==> src/rtl/axis_spi_adc_ctrl_if.sv <==
// AXI-Stream channel bundle used by axis_spi_adc_ctrl.
//   tdata  : payload, DATA_WIDTH bits
//   tvalid : source has a beat
//   tready : sink accepts the beat
// master drives tdata/tvalid; slave drives tready.
`timescale 1ns/1ps
interface axis_spi_adc_ctrl_if #(
  parameter int DATA_WIDTH = 32
);
  logic [DATA_WIDTH-1:0] tdata;
  logic                  tvalid;
  logic                  tready;

  modport master (output tdata, output tvalid, input tready);
  modport slave  (input tdata, input tvalid, output tready);
endinterface

==> src/rtl/axis_spi_adc_ctrl.sv <==
// SPI ADC front end with a divided SCK, triggered multi-lane conversions and
// register accesses with readback.
// Ports:
//   aclk, areset           clock; asynchronous active-high reset
//   trigger                conversion request, rising-edge sensitive
//   spi_sdi[NUM_SDI]       ADC data lanes; spi_sdo/csn/sck/resetn SPI outputs
//   s_axis                 command words: [31] stay, [23:0] register frame
//   m_axis                 conversion words (zero-extended)
//   m_axis_reg             register readback (bits from spi_sdi[0])
//   overrun                sticky: trigger that could not start a frame
//   drop_count             saturating count of conversions lost to backpressure
`timescale 1ns/1ps
module axis_spi_adc_ctrl #(
  parameter int NUM_SDI    = 4,
  parameter int CNV_BITS   = 32,
  parameter int DATA_WIDTH = 32,
  parameter int SCK_DIV    = 2,
  parameter int CNV_WAIT   = 8,
  parameter int REG_BITS   = 24
) (
  input  logic                 aclk,
  input  logic                 areset,
  input  logic                 trigger,
  input  logic [NUM_SDI-1:0]   spi_sdi,
  output logic                 spi_sdo,
  output logic                 spi_csn,
  output logic                 spi_sck,
  output logic                 spi_resetn,
  axis_spi_adc_ctrl_if.slave   s_axis,
  axis_spi_adc_ctrl_if.master  m_axis,
  axis_spi_adc_ctrl_if.master  m_axis_reg,
  output logic                 overrun,
  output logic [7:0]           drop_count
);

  localparam int CNV_N = CNV_BITS / NUM_SDI;
  localparam int DW    = DATA_WIDTH;

  typedef enum logic [1:0] {S_IDLE, S_WAIT, S_SHIFT, S_GAP} state_t;
  typedef enum logic {MODE_CNV, MODE_REG} mode_t;

  state_t          state, state_n;
  mode_t           mode;
  logic            stay;
  logic            trig_q, trig_edge;
  logic [15:0]     wait_cnt, div_cnt, half_cnt;
  logic            sck_r, csn_r, sdo_r;
  logic [23:0]     sdo_sr;
  logic [DW-1:0]   shreg;
  logic [DW-1:0]   m_tdata, r_tdata;
  logic            m_tvalid, r_tvalid;
  logic            overrun_r;
  logic [7:0]      drop_r;

  logic            s_tready_w, cmd_acc, tick, shift_end, enter_shift;
  logic [15:0]     half_last;
  logic            unused_cmd;

  assign s_tready_w = (state == S_IDLE) && !r_tvalid;
  assign cmd_acc    = s_axis.tvalid && s_tready_w;
  assign tick       = (div_cnt == 16'(SCK_DIV - 1));
  // Half-periods are numbered 0..2N-1; the last one ends the frame.
  assign half_last  = (mode == MODE_REG) ? 16'(2*REG_BITS - 1) : 16'(2*CNV_N - 1);
  assign shift_end  = (state == S_SHIFT) && tick && sck_r && (half_cnt == half_last);
  assign enter_shift = (state != S_SHIFT) && (state_n == S_SHIFT);
  assign unused_cmd = ^s_axis.tdata;

  assign s_axis.tready     = s_tready_w;
  assign m_axis.tdata      = m_tdata;
  assign m_axis.tvalid     = m_tvalid;
  assign m_axis_reg.tdata  = r_tdata;
  assign m_axis_reg.tvalid = r_tvalid;
  assign spi_sdo    = sdo_r;
  assign spi_csn    = csn_r;
  assign spi_sck    = sck_r;
  assign spi_resetn = ~areset;
  assign overrun    = overrun_r;
  assign drop_count = drop_r;

  always_ff @(posedge aclk or posedge areset) begin
    if (areset) state <= S_IDLE;
    else        state <= state_n;
  end

  always_comb begin
    state_n = state;
    case (state)
      S_IDLE: begin
        // A command beats a same-cycle trigger.
        if (cmd_acc)                              state_n = S_SHIFT;
        else if (trig_edge && mode == MODE_CNV)   state_n = (CNV_WAIT == 0) ? S_SHIFT : S_WAIT;
      end
      S_WAIT:  if (wait_cnt == 16'(CNV_WAIT - 1)) state_n = S_SHIFT;
      S_SHIFT: if (shift_end)                     state_n = S_GAP;
      S_GAP:   if (tick)                          state_n = S_IDLE;
      default:                                    state_n = S_IDLE;
    endcase
  end

  always_ff @(posedge aclk or posedge areset) begin
    if (areset) begin
      mode      <= MODE_CNV;
      stay      <= 1'b0;
      trig_q    <= 1'b0;
      trig_edge <= 1'b0;
      wait_cnt  <= '0;
      div_cnt   <= '0;
      half_cnt  <= '0;
      sck_r     <= 1'b0;
      csn_r     <= 1'b1;
      sdo_r     <= 1'b0;
      sdo_sr    <= '0;
      shreg     <= '0;
      m_tdata   <= '0;
      m_tvalid  <= 1'b0;
      r_tdata   <= '0;
      r_tvalid  <= 1'b0;
      overrun_r <= 1'b0;
      drop_r    <= '0;
    end else begin
      trig_q    <= trigger;
      trig_edge <= trigger & ~trig_q;

      if (m_axis.tready)     m_tvalid <= 1'b0;
      if (m_axis_reg.tready) r_tvalid <= 1'b0;

      // Edges that cannot start a conversion are errors, except while a
      // sticky register session deliberately masks triggers.
      if (trig_edge && !(state == S_IDLE && mode == MODE_CNV && !cmd_acc) &&
          !(mode == MODE_REG && stay))
        overrun_r <= 1'b1;

      if (cmd_acc) begin
        stay <= s_axis.tdata[31];
        mode <= MODE_REG;
      end

      if (enter_shift) begin
        csn_r    <= 1'b0;
        sck_r    <= 1'b0;
        div_cnt  <= '0;
        half_cnt <= '0;
        shreg    <= '0;
        // Conversions send nothing; sdo_sr stays zero so sdo idles low.
        sdo_r    <= cmd_acc ? s_axis.tdata[23] : 1'b0;
        sdo_sr   <= cmd_acc ? {s_axis.tdata[22:0], 1'b0} : 24'd0;
      end else begin
        case (state)
          S_IDLE: begin
            wait_cnt <= '0;
            div_cnt  <= '0;
          end
          S_WAIT: wait_cnt <= wait_cnt + 16'd1;
          S_SHIFT: begin
            if (tick) begin
              div_cnt  <= '0;
              half_cnt <= half_cnt + 16'd1;
              if (!sck_r) begin
                sck_r <= 1'b1;
                shreg <= (mode == MODE_REG) ? {shreg[DW-2:0], spi_sdi[0]}
                                            : {shreg[DW-NUM_SDI-1:0], spi_sdi};
              end else if (half_cnt == half_last) begin
                sck_r <= 1'b0;
                csn_r <= 1'b1;
                sdo_r <= 1'b0;
                if (mode == MODE_REG) begin
                  r_tdata  <= shreg;
                  r_tvalid <= 1'b1;
                  mode     <= stay ? MODE_REG : MODE_CNV;
                end else if (!m_tvalid || m_axis.tready) begin
                  m_tdata  <= shreg;
                  m_tvalid <= 1'b1;
                end else if (drop_r != 8'hFF) begin
                  drop_r <= drop_r + 8'd1;
                end
              end else begin
                sck_r  <= 1'b0;
                sdo_r  <= sdo_sr[23];
                sdo_sr <= {sdo_sr[22:0], 1'b0};
              end
            end else begin
              div_cnt <= div_cnt + 16'd1;
            end
          end
          S_GAP: div_cnt <= tick ? 16'd0 : div_cnt + 16'd1;
          default: ;
        endcase
      end
    end
  end

endmodule

==> src/flat_wrapper.sv <==
// flat-port wrapper written by rule: the top's interface ports become plain ports
module axis_spi_adc_ctrl_flat 
#(
  parameter int NUM_SDI    = 4,
  parameter int CNV_BITS   = 32,
  parameter int DATA_WIDTH = 32,
  parameter int SCK_DIV    = 2,
  parameter int CNV_WAIT   = 8,
  parameter int REG_BITS   = 24
)
  (aclk, areset, trigger, spi_sdi, spi_sdo, spi_csn, spi_sck, spi_resetn, overrun, drop_count, s_axis_tdata, s_axis_tvalid, s_axis_tready, m_axis_tdata, m_axis_tvalid, m_axis_tready, m_axis_reg_tdata, m_axis_reg_tvalid, m_axis_reg_tready);
  axis_spi_adc_ctrl_if #(.DATA_WIDTH(DATA_WIDTH)) s_axis_i ();
  axis_spi_adc_ctrl_if #(.DATA_WIDTH(DATA_WIDTH)) m_axis_i ();
  axis_spi_adc_ctrl_if #(.DATA_WIDTH(DATA_WIDTH)) m_axis_reg_i ();
  input  logic aclk;
  input  logic areset;
  input  logic trigger;
  input  logic [NUM_SDI-1:0] spi_sdi;
  output logic spi_sdo;
  output logic spi_csn;
  output logic spi_sck;
  output logic spi_resetn;
  output logic overrun;
  output logic [7:0] drop_count;
  input wire logic [$bits(s_axis_i.tdata)-1:0] s_axis_tdata;
  input wire logic [$bits(s_axis_i.tvalid)-1:0] s_axis_tvalid;
  output wire logic [$bits(s_axis_i.tready)-1:0] s_axis_tready;
  output wire logic [$bits(m_axis_i.tdata)-1:0] m_axis_tdata;
  output wire logic [$bits(m_axis_i.tvalid)-1:0] m_axis_tvalid;
  input wire logic [$bits(m_axis_i.tready)-1:0] m_axis_tready;
  output wire logic [$bits(m_axis_reg_i.tdata)-1:0] m_axis_reg_tdata;
  output wire logic [$bits(m_axis_reg_i.tvalid)-1:0] m_axis_reg_tvalid;
  input wire logic [$bits(m_axis_reg_i.tready)-1:0] m_axis_reg_tready;
  assign s_axis_i.tdata = s_axis_tdata;
  assign s_axis_i.tvalid = s_axis_tvalid;
  assign s_axis_tready = s_axis_i.tready;
  assign m_axis_tdata = m_axis_i.tdata;
  assign m_axis_tvalid = m_axis_i.tvalid;
  assign m_axis_i.tready = m_axis_tready;
  assign m_axis_reg_tdata = m_axis_reg_i.tdata;
  assign m_axis_reg_tvalid = m_axis_reg_i.tvalid;
  assign m_axis_reg_i.tready = m_axis_reg_tready;
  axis_spi_adc_ctrl #(.NUM_SDI(NUM_SDI), .CNV_BITS(CNV_BITS), .DATA_WIDTH(DATA_WIDTH), .SCK_DIV(SCK_DIV), .CNV_WAIT(CNV_WAIT), .REG_BITS(REG_BITS)) u_core (.aclk(aclk), .areset(areset), .trigger(trigger), .spi_sdi(spi_sdi), .spi_sdo(spi_sdo), .spi_csn(spi_csn), .spi_sck(spi_sck), .spi_resetn(spi_resetn), .s_axis(s_axis_i), .m_axis(m_axis_i), .m_axis_reg(m_axis_reg_i), .overrun(overrun), .drop_count(drop_count));
endmodule
==> config.mk <==
export PLATFORM = asap7
export DESIGN_NAME = axis_spi_adc_ctrl_flat
export DESIGN_NICKNAME = d
export VERILOG_FILES = /design/src/rtl/axis_spi_adc_ctrl_if.sv /design/src/rtl/axis_spi_adc_ctrl.sv /design/src/flat_wrapper.sv
export SDC_FILE = /design/constraint.sdc
export NUM_CORES = 1
export LEC_CHECK = 0
export BUFFER_PORTS_ARGS = -buffer_cell BUFx4_ASAP7_75t_R
export CAP_MARGIN = 0
export CORE_AREA = 1 1 14.5 20.1
export CORNER = WC
export DETAILED_ROUTE_END_ITERATION = 8
export DIE_AREA = 0 0 15.5 21.1
export PLACE_DENSITY_LB_ADDON = 0.1
export SETUP_SLACK_MARGIN = 5.0
export SLEW_MARGIN = 10
export SYNTH_ARGS = -nofsm -noshare
export SYNTH_HDL_FRONTEND = slang
export SYNTH_SLANG_ARGS = --single-unit
==> constraint.sdc <==
# times in ps, capacitances in fF
create_clock -name aclk -period 2360 [get_ports aclk]
set_input_delay 236 -clock aclk [delete_from_list [all_inputs] [get_ports aclk]]
set_output_delay 236 -clock aclk [all_outputs]
set_load 1 [all_outputs]
## Word level (Yosys, flattened, before mapping)

Index checks and enable logic that the tools add are counted.
W data, S select, Z words.

| operators by class | value |
|---|---|
| add/subtract/negate cells | 4 |
| bitwise gates (word level) | 6 |
| equal/unequal tests | 11 |
| muxes and demuxes | 63 |
| reduce and logical (&&, ||, !) cells | 35 |

Operator list:

| cell | number |
|---|---|
| $mux W32 | 5 |
| $mux W24 | 6 |
| $mux W16 | 5 |
| $pmux W16 S2 | 2 |
| $add A16 B1 Y16 const B | 3 |
| $mux W1 | 38 |
| $eq A16 B1 Y1 const B | 1 |
| $eq A16 B16 Y1 | 1 |
| $eq A16 B3 Y1 const B | 1 |
| $logic_and A1 B1 Y1 | 12 |
| $mux W2 | 5 |
| $reduce_bool A2 Y1 | 5 |
| $add A8 B1 Y8 const B | 1 |
| $ne A8 B8 Y1 const B | 1 |
| $pmux W2 S4 | 1 |
| $reduce_and A4 Y1 | 2 |
| $reduce_and A8 Y1 | 1 |
| $reduce_and A7 Y1 | 1 |
| $eq A2 B2 Y1 const B | 3 |
| $mux W6 | 1 |
| $reduce_and A3 Y1 | 2 |
| $reduce_and A6 Y1 | 1 |
| $logic_not A1 Y1 | 5 |
| $not A1 Y1 | 5 |
| 9 further kinds | 11 |

| storage, ports and cells | value |
|---|---|
| bits in registers | 188 |
| output and inout bits | 80 |
| logic and storage cells | 138 |

## Longest topological paths before layout

Gate-level depths: netlist of run 1.

| depth | value |
|---|---|
| depth in word-level cells | 10 |
| depth in mapped cells | 11 |
| gate-level depth less buffers | 7 |

## Worst setup path after synthesis of run 1

OpenSTA, ideal clock, no wires.

| timing | value |
|---|---|
| kind | input to output |
| start point | input port areset |
| end point | output port spi_resetn |
| data arrival time | 1088.8 ps |
| stages | 1 |
| slack | 1035.2 ps |
| buffers on the path | 0 |
| cells stage by stage | INVx1 |

| between the ends | value |
|---|---|
| word-level cells in the longest chain between the ends | 1 |

Ends and longest elaborated chain:

| item | RTL line | text |
|---|---|---|
| start: declaration | flat_wrapper.sv:16 | `input logic areset;` |
| $not A1 Y1 | axis_spi_adc_ctrl.sv:76 | `assign spi_resetn = ~areset;` |
| end: declaration | flat_wrapper.sv:22 | `output logic spi_resetn;` |

Every way passes these cells.

## Worst setup path after layout of run 1

| timing | value |
|---|---|
| start point | register u_core.half_cnt[8] |
| end point | register u_core.m_tdata[19], in the netlist u_core.m_axis.tdata[19] |

| between the ends | value |
|---|---|
| word-level cells in the longest chain between the ends | 8 |

Ends and longest elaborated chain:

| item | RTL line | text |
|---|---|---|
| start: declaration | axis_spi_adc_ctrl.sv:46 | `logic [15:0] wait_cnt, div_cnt, half_cnt;` |
| start signal: assignment | axis_spi_adc_ctrl.sv:157 | `half_cnt <= half_cnt + 16'd1;` |
| $eq A16 B16 Y1 * | axis_spi_adc_ctrl.sv:64, axis_spi_adc_ctrl.sv:162 |  |
| $logic_and A1 B1 Y1 | axis_spi_adc_ctrl.sv:64 | `assign shift_end = (state == S_SHIFT) && tick && sck_r && (half_cnt == half_last);` |
| $mux W2 | axis_spi_adc_ctrl.sv:94 | `S_SHIFT: if (shift_end) state_n = S_GAP;` |
| $pmux W2 S4 | axis_spi_adc_ctrl.sv:87 | `case (state)` |
| $eq A2 B2 Y1 | axis_spi_adc_ctrl.sv:65 | `assign enter_shift = (state != S_SHIFT) && (state_n == S_SHIFT);` |
| $logic_and A1 B1 Y1 | axis_spi_adc_ctrl.sv:65 |  |
| $not A1 Y1 (no line) | n/a |  |
| $reduce_and A7 Y1 (no line) * | n/a |  |
| end signal: assignment | axis_spi_adc_ctrl.sv:171 | `m_tdata <= shreg;` |
| end: declaration | axis_spi_adc_ctrl.sv:50 | `logic [DW-1:0] m_tdata, r_tdata;` |

Every way passes the cells marked *; elsewhere a longest branch is shown, timed or not.
A chain may end at the register's enable or synchronous reset.

==> results of run 1 <==
-- cell usage in the layout, fill, tap and decap left out, drive strengths merged --
master     count
NOR2          28
XNOR2         10
OA21          68
OR3           58
NOR3           3
INV          121
AO32           1
AOI211         1
XOR2          14
OA31           1
NAND2         82
OAI21         36
AO21          74
AND2          38
DFFASRHQN    187
NAND3          2
OA211         15
AO22           1
AND5           4
TIEHI        187
AOI21          4
BUF          152
OR2           18
AO31           2
AOI22         22
AND3          51
AND4          11
OR5            5
OR4           15
-- how the worst min path moves through the flow --
stage	from	slack [ps]	cells past startpoint	endpoint
after floorplan	u_core.sdo_sr[20]$_DFFE_PP0P_	80	1	u_core.sdo_sr[20]$_DFFE_PP0P_
after global placement	u_core.sdo_sr[12]$_DFFE_PP0P_	83	1	u_core.sdo_sr[12]$_DFFE_PP0P_
after detailed placement	u_core.sdo_sr[7]$_DFFE_PP0P_	84	1	u_core.sdo_sr[7]$_DFFE_PP0P_
after CTS	u_core.sdo_sr[7]$_DFFE_PP0P_	83	1	u_core.sdo_sr[7]$_DFFE_PP0P_
after global routing	u_core.sdo_sr[15]$_DFFE_PP0P_	87	1	u_core.sdo_sr[15]$_DFFE_PP0P_
final	u_core.sdo_sr[7]$_DFFE_PP0P_	84	1	u_core.sdo_sr[7]$_DFFE_PP0P_
-- routing by layer --
metal | share of wire, % | vias up
M1 | - | 3433
M2 | 36 | 5117
M3 | 53 | 454
M4 | 7.9 | 66
M5 | 2.7 | 0
M6 | 0 | 0
M7 | 0 | -
-- registers in the layout, indices dropped and copies added (netlist names), 2 cells and up --
register,cells
u_core.m_axis_reg.tdata,32
u_core.state,2
u_core.m_axis.tdata,32
u_core.div_cnt,16
u_core.drop_count,8
u_core.wait_cnt,16
u_core.shreg,32
u_core.sdo_sr,23
u_core.half_cnt,16
-- logic make-up after synthesis --
| family | count (synthesis) |
|---|---|
| other | 1 |
| XOR/XNOR | 24 |
| buffers and inverters | 177 |
| AND/OR/NAND/NOR | 315 |
| flip-flops | 187 |
| AO/OA/AOI/OAI | 225 |
-- per-stage QoR --
stage | cells | worst slack (ps) | hold WS, ps | util (%) | instance area [um^2]
3_5_place_dp | 1319 | 1535 | 83.68 | 62.05 | 157.7
4_1_cts | 1351 | 1623 | 83.05 | 64.21 | 163.2
3_3_place_gp | 1319 | 1543 | 82.72 | 62.05 | 157.7
5_1_grt | 1351 | 1593 | 86.70 | 64.21 | 163.2
6_report | 1351 | 1616 | 83.70 | 64.21 | 163.2
2_1_floorplan | 1115 | 980.8 | 80.19 | - | 145.6
-- layout make-up --
| type | count | share of cell area (%) |
|---|---|---|
| multi-input combinational | 564 | 34.80 |
| tie | 187 | 5.013 |
| clock inverter | 6 | 0.3574 |
| timing repair buffer | 126 | 7.773 |
| inverter | 115 | 3.109 |
| clock buffer | 26 | 3.002 |
| sequential | 187 | 43.44 |
| tap | 140 | 2.502 |
-- worst max-delay path: stages, from the launching register on --
cell and delay, ps:
DFFASRHQNx1 123, AND4x1 61, AND5x1 62, AND5x1 91, NAND3x1 23, BUFx2 87
OR3x1 65, BUFx3 94, NAND2x1 44, OA21x2 39
-- report_power, final --
| part | internal, W | switching [W] | total, W |
|---|---|---|---|
| sequential | 0.0000666 | 0.00000849 | 0.0000755 |
| combinational | 0.0000223 | 0.0000256 | 0.0000493 |
| clock | 0.0000343 | 0.0000265 | 0.0000609 |
==> run_results.csv, run 1 <==
group,metric,value,unit
status,status,"complete, no violations",
synth,yosys.area.top_type,"DFFASRHQNx1",
placed_design,hpwl,1717,um
sta,finalMaxSlewViolations,0,
clocking,numCtsBuffers,17,
route,dr.pass1.iters,4,
synth,yosysSeqAreaShare,51.55,%
die,die_w,15.50,um
route,drtIter0Drc,222,
sta,setup_viol,0,
power,peakVddDrop,0.5852,mV
synth,synth.top_cells.by_count,"DFFASRHQNx1 (187), INVx1 (115), NAND2x1 (81), AO21x1 (74), OA21x2 (68)",
setup_path,crit_end,"u_core.m_axis.tdata[19]$_DFFE_PP0P_",
setup_path,critPathKind,"reg2reg",
setup_path,critPathArrivalTime,838,ps
worst_hold_path,min_path_type,"reg2reg",
clocking,cts_tree,"built",
clocking,clockRootBuffer,"BUFx4",
die,die_h,21.10,um
synth,async_flop_share,100.0,%
finish,regArea,70.89,um^2
grt,grt_util_m2,20.75,%
synth,netlist_area,137.5,um^2
clocking,postCtsHoldBufs,0,
sta,hold_viol,0,
sta,period_minus_slack,744.0,ps
setup_path,cp-end-kind,"register",
synth,ys.flop_type,"DFFASRHQNx1",
clocking,clk_latency,128,ps
sta,tns,0,ps
finish,fill_cells,1394,
power,power.leakage,1824,nW
synth,synth_comb_area_leader,"simple AND/OR/NAND/NOR gates",
synth,synth-simple-area-share,20.94,%
synth,synthTopCellsByArea,"DFFASRHQNx1 (52%), NAND2x1 (5.2%), OA21x2 (5.0%)",
finish,drive_gt1_share,27.00,%
synth,synthCells,929,
setup_path,r2r_slack,1616,ps
synth,synth_top_area_share,51.55,%
route,vias_per_cell,6.714,
grt,grt-busiest-layer,"M2",
clocking,cts_resized,0,
finish,nets,1240,
sta,max_freq,1344,MHz
setup_path,r2r-end,"u_core.m_axis.tdata[19]$_DFFE_PP0P_",
flow_run,cap_viol_max_count,0,
setup_path,critPathLaunchType,"register",
placed_design,port_buffers,114,
die,die_area,327.1,um^2
clocking,cts_setup_buffers,0,
setup_path,required,2454,ps
setup_path,cp-startpoint,"u_core.half_cnt[8]$_DFFE_PP0P_",
synth,synth_most_common_cell,"DFFASRHQNx1",
setup_path,worstRegToRegCells,9,
grt,grt_util_m3,20.10,%
die,rows,70,
die,start_util,54.11,%
power,power,0.0001857,W
route,drc_errors,0,
finish,multi_input_area,56.79,um^2
route,wl,2504,um
grt,grt_pass1_vias,8477,
route,drt-m2-wl,896,um
setup_path,cp_max_fo,50,
route,wl_m4,198,um
route,ant_nets,0,
finish,syn_to_final_growth,18.67,%
synth,yosysWarnings,1,
route,wl_per_cell,1.853,um
synth,synth_seq_cells,187,
synth,syn_area_per_cell,0.1480,um^2
setup_path,r2r_start,"u_core.half_cnt[8]$_DFFE_PP0P_",
route,vias,9070,
finish,diodes,0,
sta,worst_pin_slew,248.5,ps
clocking,cts.clk_slew.worst_paths,27,ps
grt,m4_usage,2.677,%
placed_design,gp_congestion,0.5399,
synth,synth_adder_area_share,0,%
sta,min_period_over_period,31.52,%
grt,grt_pass1_wl,4123,um
route,routed-wl-m3,1339,um
sta,fin_skew,9.245,ps
die,ios,122,
grt,grt-ovfl-total,0,
sta,max-slew-margin-rel,22.34,%
synth,synth_xor_area_share,2.799,%
grt,track_usage,9.445,%
die,core-area,254.1,um^2
clocking,cts_sinks,187,
synth,synth-compound-area-share,17.56,%
grt,grt_max_degree,98,
sta,rsz0062_at_grt,"false",
synth,ys_types,33,
clocking,htree_levels,4,
clocking,cts_buffer_depth,2,
power,power.density,1138,nW/um^2
Note: power is estimated with default switching activity, not from simulation.
==> run 2: changes to the inputs <==
--- a/config.mk
+++ b/config.mk
@@ -7,10 +7,10 @@
 export LEC_CHECK = 0
 export BUFFER_PORTS_ARGS = -buffer_cell BUFx4_ASAP7_75t_R
 export CAP_MARGIN = 0
-export CORE_AREA = 1 1 14.5 20.1
+export CORE_AREA = 1 1 14.8 20.4
 export CORNER = WC
 export DETAILED_ROUTE_END_ITERATION = 8
-export DIE_AREA = 0 0 15.5 21.1
+export DIE_AREA = 0 0 15.8 21.4
 export PLACE_DENSITY_LB_ADDON = 0.1
 export SETUP_SLACK_MARGIN = 5.0
 export SLEW_MARGIN = 10
==> constraint.sdc (replaced) <==
# times in ps, capacitances in fF
create_clock -name aclk -period 665 [get_ports aclk]
set_input_delay 66.5 -clock aclk [delete_from_list [all_inputs] [get_ports aclk]]
set_output_delay 66.5 -clock aclk [all_outputs]
set_load 1 [all_outputs]
==> run 2 against run 1 <==
  * Clock power rose to 3.6 times the previous value
  * Setup slack got worse by 1600 ps
  * Design area rose by 2.6%
  * Worst hold slack got worse by 74 ps
  * Clock skew fell by 0.88 ps
  * Register-to-register slack got worse by 1600 ps
  * Via count rose by 3.5%
  * Combinational power rose to 3.6 times the previous value
  * Core utilization fell by 0.76 points
  * Critical path type unchanged
  * Largest power group unchanged
  * Highest routed layer unchanged
==> run_results.csv, run 2 (synthesis gave the netlist of run 1 again) <==
group,metric,value,unit
route,ant_nets,0,
placed_design,dp.cells,1340,
die,die_area,338.1,um^2
die,rows,71,
clocking,numCtsBuffers,17,
sta,rsz0062_at_grt,"false",
grt,grt-ovfl-total,0,
placed_design,hpwl,1818,um
die,die_w,15.80,um
sta,max-slew-margin-rel,21.22,%
sta,max_freq,1612,MHz
setup_path,cp-end-kind,"register",
clocking,cts.clk_slew.worst_paths,25,ps
placed_design,placed_cell_area,159.4,um^2
route,drt-m2-wl,909,um
flow_run,cap_viol_max_count,0,
grt,track_usage,9.535,%
placed_design,port_buffers,114,
finish,regArea,70.89,um^2
status,status,"complete, no violations",
sta,hold_viol,0,
placed_design,gp_congestion,0.5364,
setup_path,critPathKind,"reg2reg",
finish,nets,1295,
route,drtIter0Drc,230,
finish,stdcell_count,1407,
clocking,htree_levels,4,
clocking,cts_tree,"built",
route,wl,2579,um
clocking,cts_buffer_depth,2,
route,wl_per_cell,1.833,um
route,drc_errors,0,
sta,finalMaxSlewViolations,0,
sta,setup_viol,0,
finish,syn_to_final_growth,21.81,%
power,power.leakage,1901,nW
route,vias_per_cell,6.669,
setup_path,critPathBufInv,3,
sta,tns,0,ps
die,core-area,264.0,um^2
power,power.density,3952,nW/um^2
route,wl_m4,211,um
grt,grt_pass1_vias,8696,
power,peakVddDrop,1.839,mV
finish,multi_input_area,56.79,um^2
setup_path,crit_chain,"BUFx5 -> INVx1 -> OR3x1 -> BUFx6f -> NAND2x1 -> OA21x2",
die,die_h,21.40,um
setup_path,cp_slowest_cell,"INVx1",
clocking,cts_sinks,187,
route,dr.pass1.iters,4,
finish,fill_cells,1435,
setup_path,cp_max_fo,84,
finish,drive_gt1_share,30.12,%
sta,worst_pin_slew,252.1,ps
route,vias,9383,
setup_path,critPathArrivalTime,715,ps
setup_path,cp_top_family,"buffers and inverters",
finish,most-common-layout-cells,"DFFASRHQNx1 (187), TIEHIx1 (187), BUFx4 (115), INVx1 (114), NAND2x1 (81)",
setup_path,required,760,ps
sta,min_period_over_period,93.29,%
grt,grt_max_degree,85,
clocking,clk_latency,128,ps
worst_hold_path,min_path_type,"in2reg",
finish,design_area,167.5,um^2
sta,fin_skew,8.361,ps
setup_path,critPathMaxStageDelay,145,ps
clocking,clockRootBuffer,"BUFx4",
grt,grt_pass1_wl,4208,um
die,ios,122,
die,start_util,52.09,%
finish,diodes,0,
sta,period_minus_slack,620.4,ps
route,routed-wl-m3,1388,um
setup_path,critPathLaunchType,"register",
run 2: where the power goes:
part | switching (W) | leakage [nW] | internal, W
Clock | 0.0000895 | 110 | 0.000128
Combinational | 0.0000934 | 1400 | 0.0000826
Sequential | 0.0000301 | 391 | 0.000237
run 2: layout make-up:
cell class | instances | share of cell area (%)
Sequential cell | 187 | 42.32
Multi-Input combinational cell | 564 | 33.90
Timing Repair Buffer | 181 | 10.08
Tie cell | 187 | 4.883
Clock buffer | 28 | 3.151
Inverter | 115 | 3.047
Tap cell | 142 | 2.472
Clock inverter | 3 | 0.1393
run 2: path summary, 6_finish.rpt:
path                                               from                             endpoint  slack (ps)  depth (start not counted)
hold reg to reg            u_core.sdo_sr[8]$_DFFE_PP0P_         u_core.sdo_sr[8]$_DFFE_PP0P_          83                          1
setup / recovery                  u_core.mode$_DFF_PP0_  u_core.m_axis.tdata[17]$_DFFE_PP0P_          45                          6
setup reg to reg                  u_core.mode$_DFF_PP0_  u_core.m_axis.tdata[17]$_DFFE_PP0P_          45                          6
hold / removal                         s_axis_tdata[23]           u_core.spi_sdo$_DFFE_PP0P_          10                          4
min in group asynchronous                        areset        u_core.div_cnt[0]$_DFFE_PP0P_          20                          4
max in group asynchronous                        areset         u_core.shreg[27]$_DFFE_PP0P_         453                          5
run 2: metal layers:
layer  up-vias  part of all wire, %  track usage [%]
M1        3542                    -                -
M2        5295                   35            20.72
M3         477                   54            20.38
M4          69                  8.2            2.645
M5           0                  2.7            2.831
M6           0                    0                0
M7           -                    0                0
run 2: timing repair:
action	in CTS	in global routing
gates resized for setup	0	0
hold endpoints to repair	53	1
setup buffers	0	0
hold buffers	35	1
run 2: worst register-to-register path: stages (launching register included):
cell and delay [ps]:
DFFASRHQNx1 92, BUFx5 102, INVx1 167, OR3x1 79, BUFx6f 56, NAND2x1 56, OA21x2 37
run 2: stage by stage:
stage	total power, W	hold WS [ps]	setup WS, ps	utilization, %
detailed placement	0.0004453	83.44	65.49	60.37
finish	0.0006619	9.548	44.59	63.45
global route	0.0006842	0.4379	20.80	63.45
global placement	0.0004432	82.57	69.64	60.37
floorplan	0.0004148	47.64	25.24	-
CTS	0.0006643	3.060	53.38	63.42
==> run 3: changes to the inputs <==
--- a/config.mk
+++ b/config.mk
@@ -7,10 +7,10 @@
 export LEC_CHECK = 0
 export BUFFER_PORTS_ARGS = -buffer_cell BUFx4_ASAP7_75t_R
 export CAP_MARGIN = 0
-export CORE_AREA = 1 1 14.8 20.4
+export CORE_AREA = 1 1 14.5 20.1
 export CORNER = WC
 export DETAILED_ROUTE_END_ITERATION = 8
-export DIE_AREA = 0 0 15.8 21.4
+export DIE_AREA = 0 0 15.5 21.1
 export PLACE_DENSITY_LB_ADDON = 0.1
 export SETUP_SLACK_MARGIN = 5.0
 export SLEW_MARGIN = 10
==> constraint.sdc (replaced) <==
# times in ps, capacitances in fF
create_clock -name aclk -period 700 [get_ports aclk]
set_input_delay 70 -clock aclk [delete_from_list [all_inputs] [get_ports aclk]]
set_output_delay 70 -clock aclk [all_outputs]
set_load 1 [all_outputs]
==> run 3 against run 2 <==
  * Register-to-register slack improved by 17 ps
  * Power decreased by 5.8%
  * Setup slack improved by 17 ps
  * Non-clock buffer count is 18 lower
  * First-iteration DRC count grew 1.3%
  * Via count about the same
  * Global-route usage up 0.094 points
  * Critical path depth is 2 higher
  * Clock skew increased by 1.1 ps
  * Fmax down 2.8%
==> run_results.csv, run 3 (synthesis gave the netlist of run 1 again) <==
group,metric,value,unit
status,status,"complete, no violations",
route,ant_nets,0,
sta,max_freq,1566,MHz
power,sw_frac_of_total,32.80,%
die,die_area,327.1,um^2
worst_hold_path,hold_depth,3,
setup_path,path_depth,8,
grt,grt_pass1_wl,4193,um
power,p_int,0.0004172,W
setup_path,cp_max_fo,50,
route,drc_errors,0,
finish,drive_gt1_share,29.17,%
grt,grt-ovfl-total,0,
route,routed-wl-m3,1340,um
sta,max-slew-margin-rel,31.19,%
setup_path,crit_end,"u_core.m_axis.tdata[19]$_DFFE_PP0P_",
flow_run,cap_viol_max_count,0,
worst_hold_path,min_path_type,"in2reg",
power,power.leakage,1870,nW
clocking,htree_levels,4,
route,drt-m2-wl,904,um
setup_path,r2r_slack,62,ps
clocking,cts_setup_buffers,0,
clocking,numCtsBuffers,17,
grt,grt_pass1_vias,8504,
clocking,cts_buffer_depth,2,
route,drtIter0Drc,233,
power,power_frac_comb,26.8,%
placed_design,gp_congestion,0.5653,
placed_design,hpwl,1746,um
setup_path,critPathLaunchType,"register",
route,wl,2549,um
route,wl_per_cell,1.836,um
sta,tns,0,ps
power,power_frac_seq,40.6,%
sta,period_minus_slack,638.5,ps
sta,fin_ws,61.54,ps
setup_path,critPathMaxStageDelay,115,ps
sta,finalMaxSlewViolations,0,
setup_path,critPathArrivalTime,732,ps
sta,rsz0062_at_grt,"false",
setup_path,worstRegToRegCells,8,
die,die_w,15.50,um
route,dr.pass1.iters,4,
clocking,cts_sinks,187,
sta,worst_pin_slew,220.2,ps
power,p_clk_share,32.6,%
setup_path,cp_top_family,"simple AND/OR/NAND/NOR gates",
setup_path,cp-end-kind,"register",
setup_path,r2r_start,"u_core.half_cnt[9]$_DFFE_PP0P_",
die,start_util,54.11,%
setup_path,r2r-end,"u_core.m_axis.tdata[19]$_DFFE_PP0P_",
sta,fin_skew,9.494,ps
die,rows,70,
placed_design,port_buffers,114,
sta,setup_viol,0,
clocking,clockRootBuffer,"BUFx4",
clocking,cts.clk_slew.worst_paths,25,ps
power,peakVddDrop,1.662,mV
finish,nets,1277,
power,p_sw,0.0002045,W
setup_path,cp-startpoint,"u_core.half_cnt[9]$_DFFE_PP0P_",
route,vias,9392,
grt,track_usage,9.628,%
power,power.density,3756,nW/um^2
setup_path,cp_slowest_cell,"DFFASRHQNx1",
route,wl_m4,232,um
setup_path,crit_top_cell,"AND5x1",
route,vias_per_cell,6.767,
die,ios,122,
die,die_h,21.10,um
clocking,clk_latency,128,ps
clocking,cts_tree,"built",
finish,diodes,0,
setup_path,critPathBufInv,1,
placed_design,pre_cts_ws,78.79,ps
finish,syn_to_final_growth,20.74,%
finish,most-common-layout-cells,"DFFASRHQNx1 (187), TIEHIx1 (187), BUFx4 (115), INVx1 (114), NAND2x1 (81)",
sta,min_period_over_period,91.21,%
die,core-area,254.1,um^2
setup_path,required,794,ps
sta,hold_viol,0,
setup_path,critPathKind,"reg2reg",
setup_path,crit_chain,"AND4x1 -> AND5x1 -> AND5x1 -> NAND3x1 -> OR3x1 -> BUFx6f -> NAND2x1 -> OA21x2",
grt,grt_max_degree,85,
-- run 3: cell count changes in the layout (fill, tap and decap cells not counted) --
cell	previous run	this run
BUFx2	57	42
BUFx3	6	2
INVx4	1	5
BUFx10	19	18
BUFx5	3	2
BUFx6f	2	3
BUFx8	7	6
INVx3	2	1
INVx5	0	1
-- run 3: what timing repair did --
item | in CTS | in global routing
endpoints found under the hold margin | 85 | 3
resized for setup | 0 | 0
hold buffers | 30 | 2
-- run 3: power by group through the flow --
stage,clock network (W),logic (W),registers (W)
floorplan,0,0.000141,0.000253
global placement,0,0.000164,0.000257
detailed placement,0,0.000165,0.000257
CTS,0.000206,0.000167,0.000254
global route,0.000212,0.000177,0.000256
finish,0.000203,0.000167,0.000253
-- run 3: worst min-delay path by stage --
stage | slack, ps | from | end
after global placement | 82 | u_core.sdo_sr[12]$_DFFE_PP0P_ | u_core.sdo_sr[12]$_DFFE_PP0P_
after floorplan | 51 | trigger | u_core.trig_q$_DFF_PP0_
after CTS | 2 | m_axis_reg_tready | u_core.m_axis_reg.tvalid$_DFF_PP0_
after detailed placement | 83 | u_core.sdo_sr[20]$_DFFE_PP0P_ | u_core.sdo_sr[20]$_DFFE_PP0P_
after global routing | 2 | s_axis_tdata[0] | u_core.sdo_sr[1]$_DFFE_PP0P_
final | 10 | m_axis_tready | u_core.m_axis.tvalid$_DFF_PP0_
-- run 3: final cells by class --
| cell class | instances | area [um^2] |
|---|---|---|
| Clock buffer | 25 | 4.826 |
| Sequential cell | 187 | 70.89 |
| Timing Repair Buffer | 163 | 15.54 |
| Clock inverter | 7 | 0.6124 |
| Tap cell | 140 | 4.082 |
| Inverter | 115 | 5.103 |
| Tie cell | 187 | 8.179 |
| Fill cell | 1371 | 88.11 |
| Multi-Input combinational cell | 564 | 56.79 |
-- run 3: worst reg2reg max path: cells and delay by family (launching register included) --
family | cells | stage delay [ps]
AOI/OAI and AO/OA | 1 | 38
and+or+nand+nor | 6 | 393
buffers and inverters | 1 | 60
DFF | 1 | 115
-- run 3: per-stage QoR --
step | instance area, um^2 | hold slack (ps) | power [W] | utilization, % | instances
global route | 166.0 | 2.096 | 0.0006449 | 65.33 | 1388
detailed placement | 158.3 | 83.44 | 0.0004223 | 62.27 | 1324
floorplan | 145.7 | 51.14 | 0.0003941 | - | 1115
finish | 166.0 | 9.581 | 0.0006236 | 65.33 | 1388
CTS | 165.9 | 1.790 | 0.0006268 | 65.27 | 1386
global placement | 158.3 | 82.41 | 0.0004207 | 62.27 | 1324
-- run 3: metal layers --
layer	GRT usage [%]	part of all wire, %
M7	0	0
M6	0	0
M5	2.574	2.8
M4	2.427	9.1
M3	20.08	53
M2	22.08	35
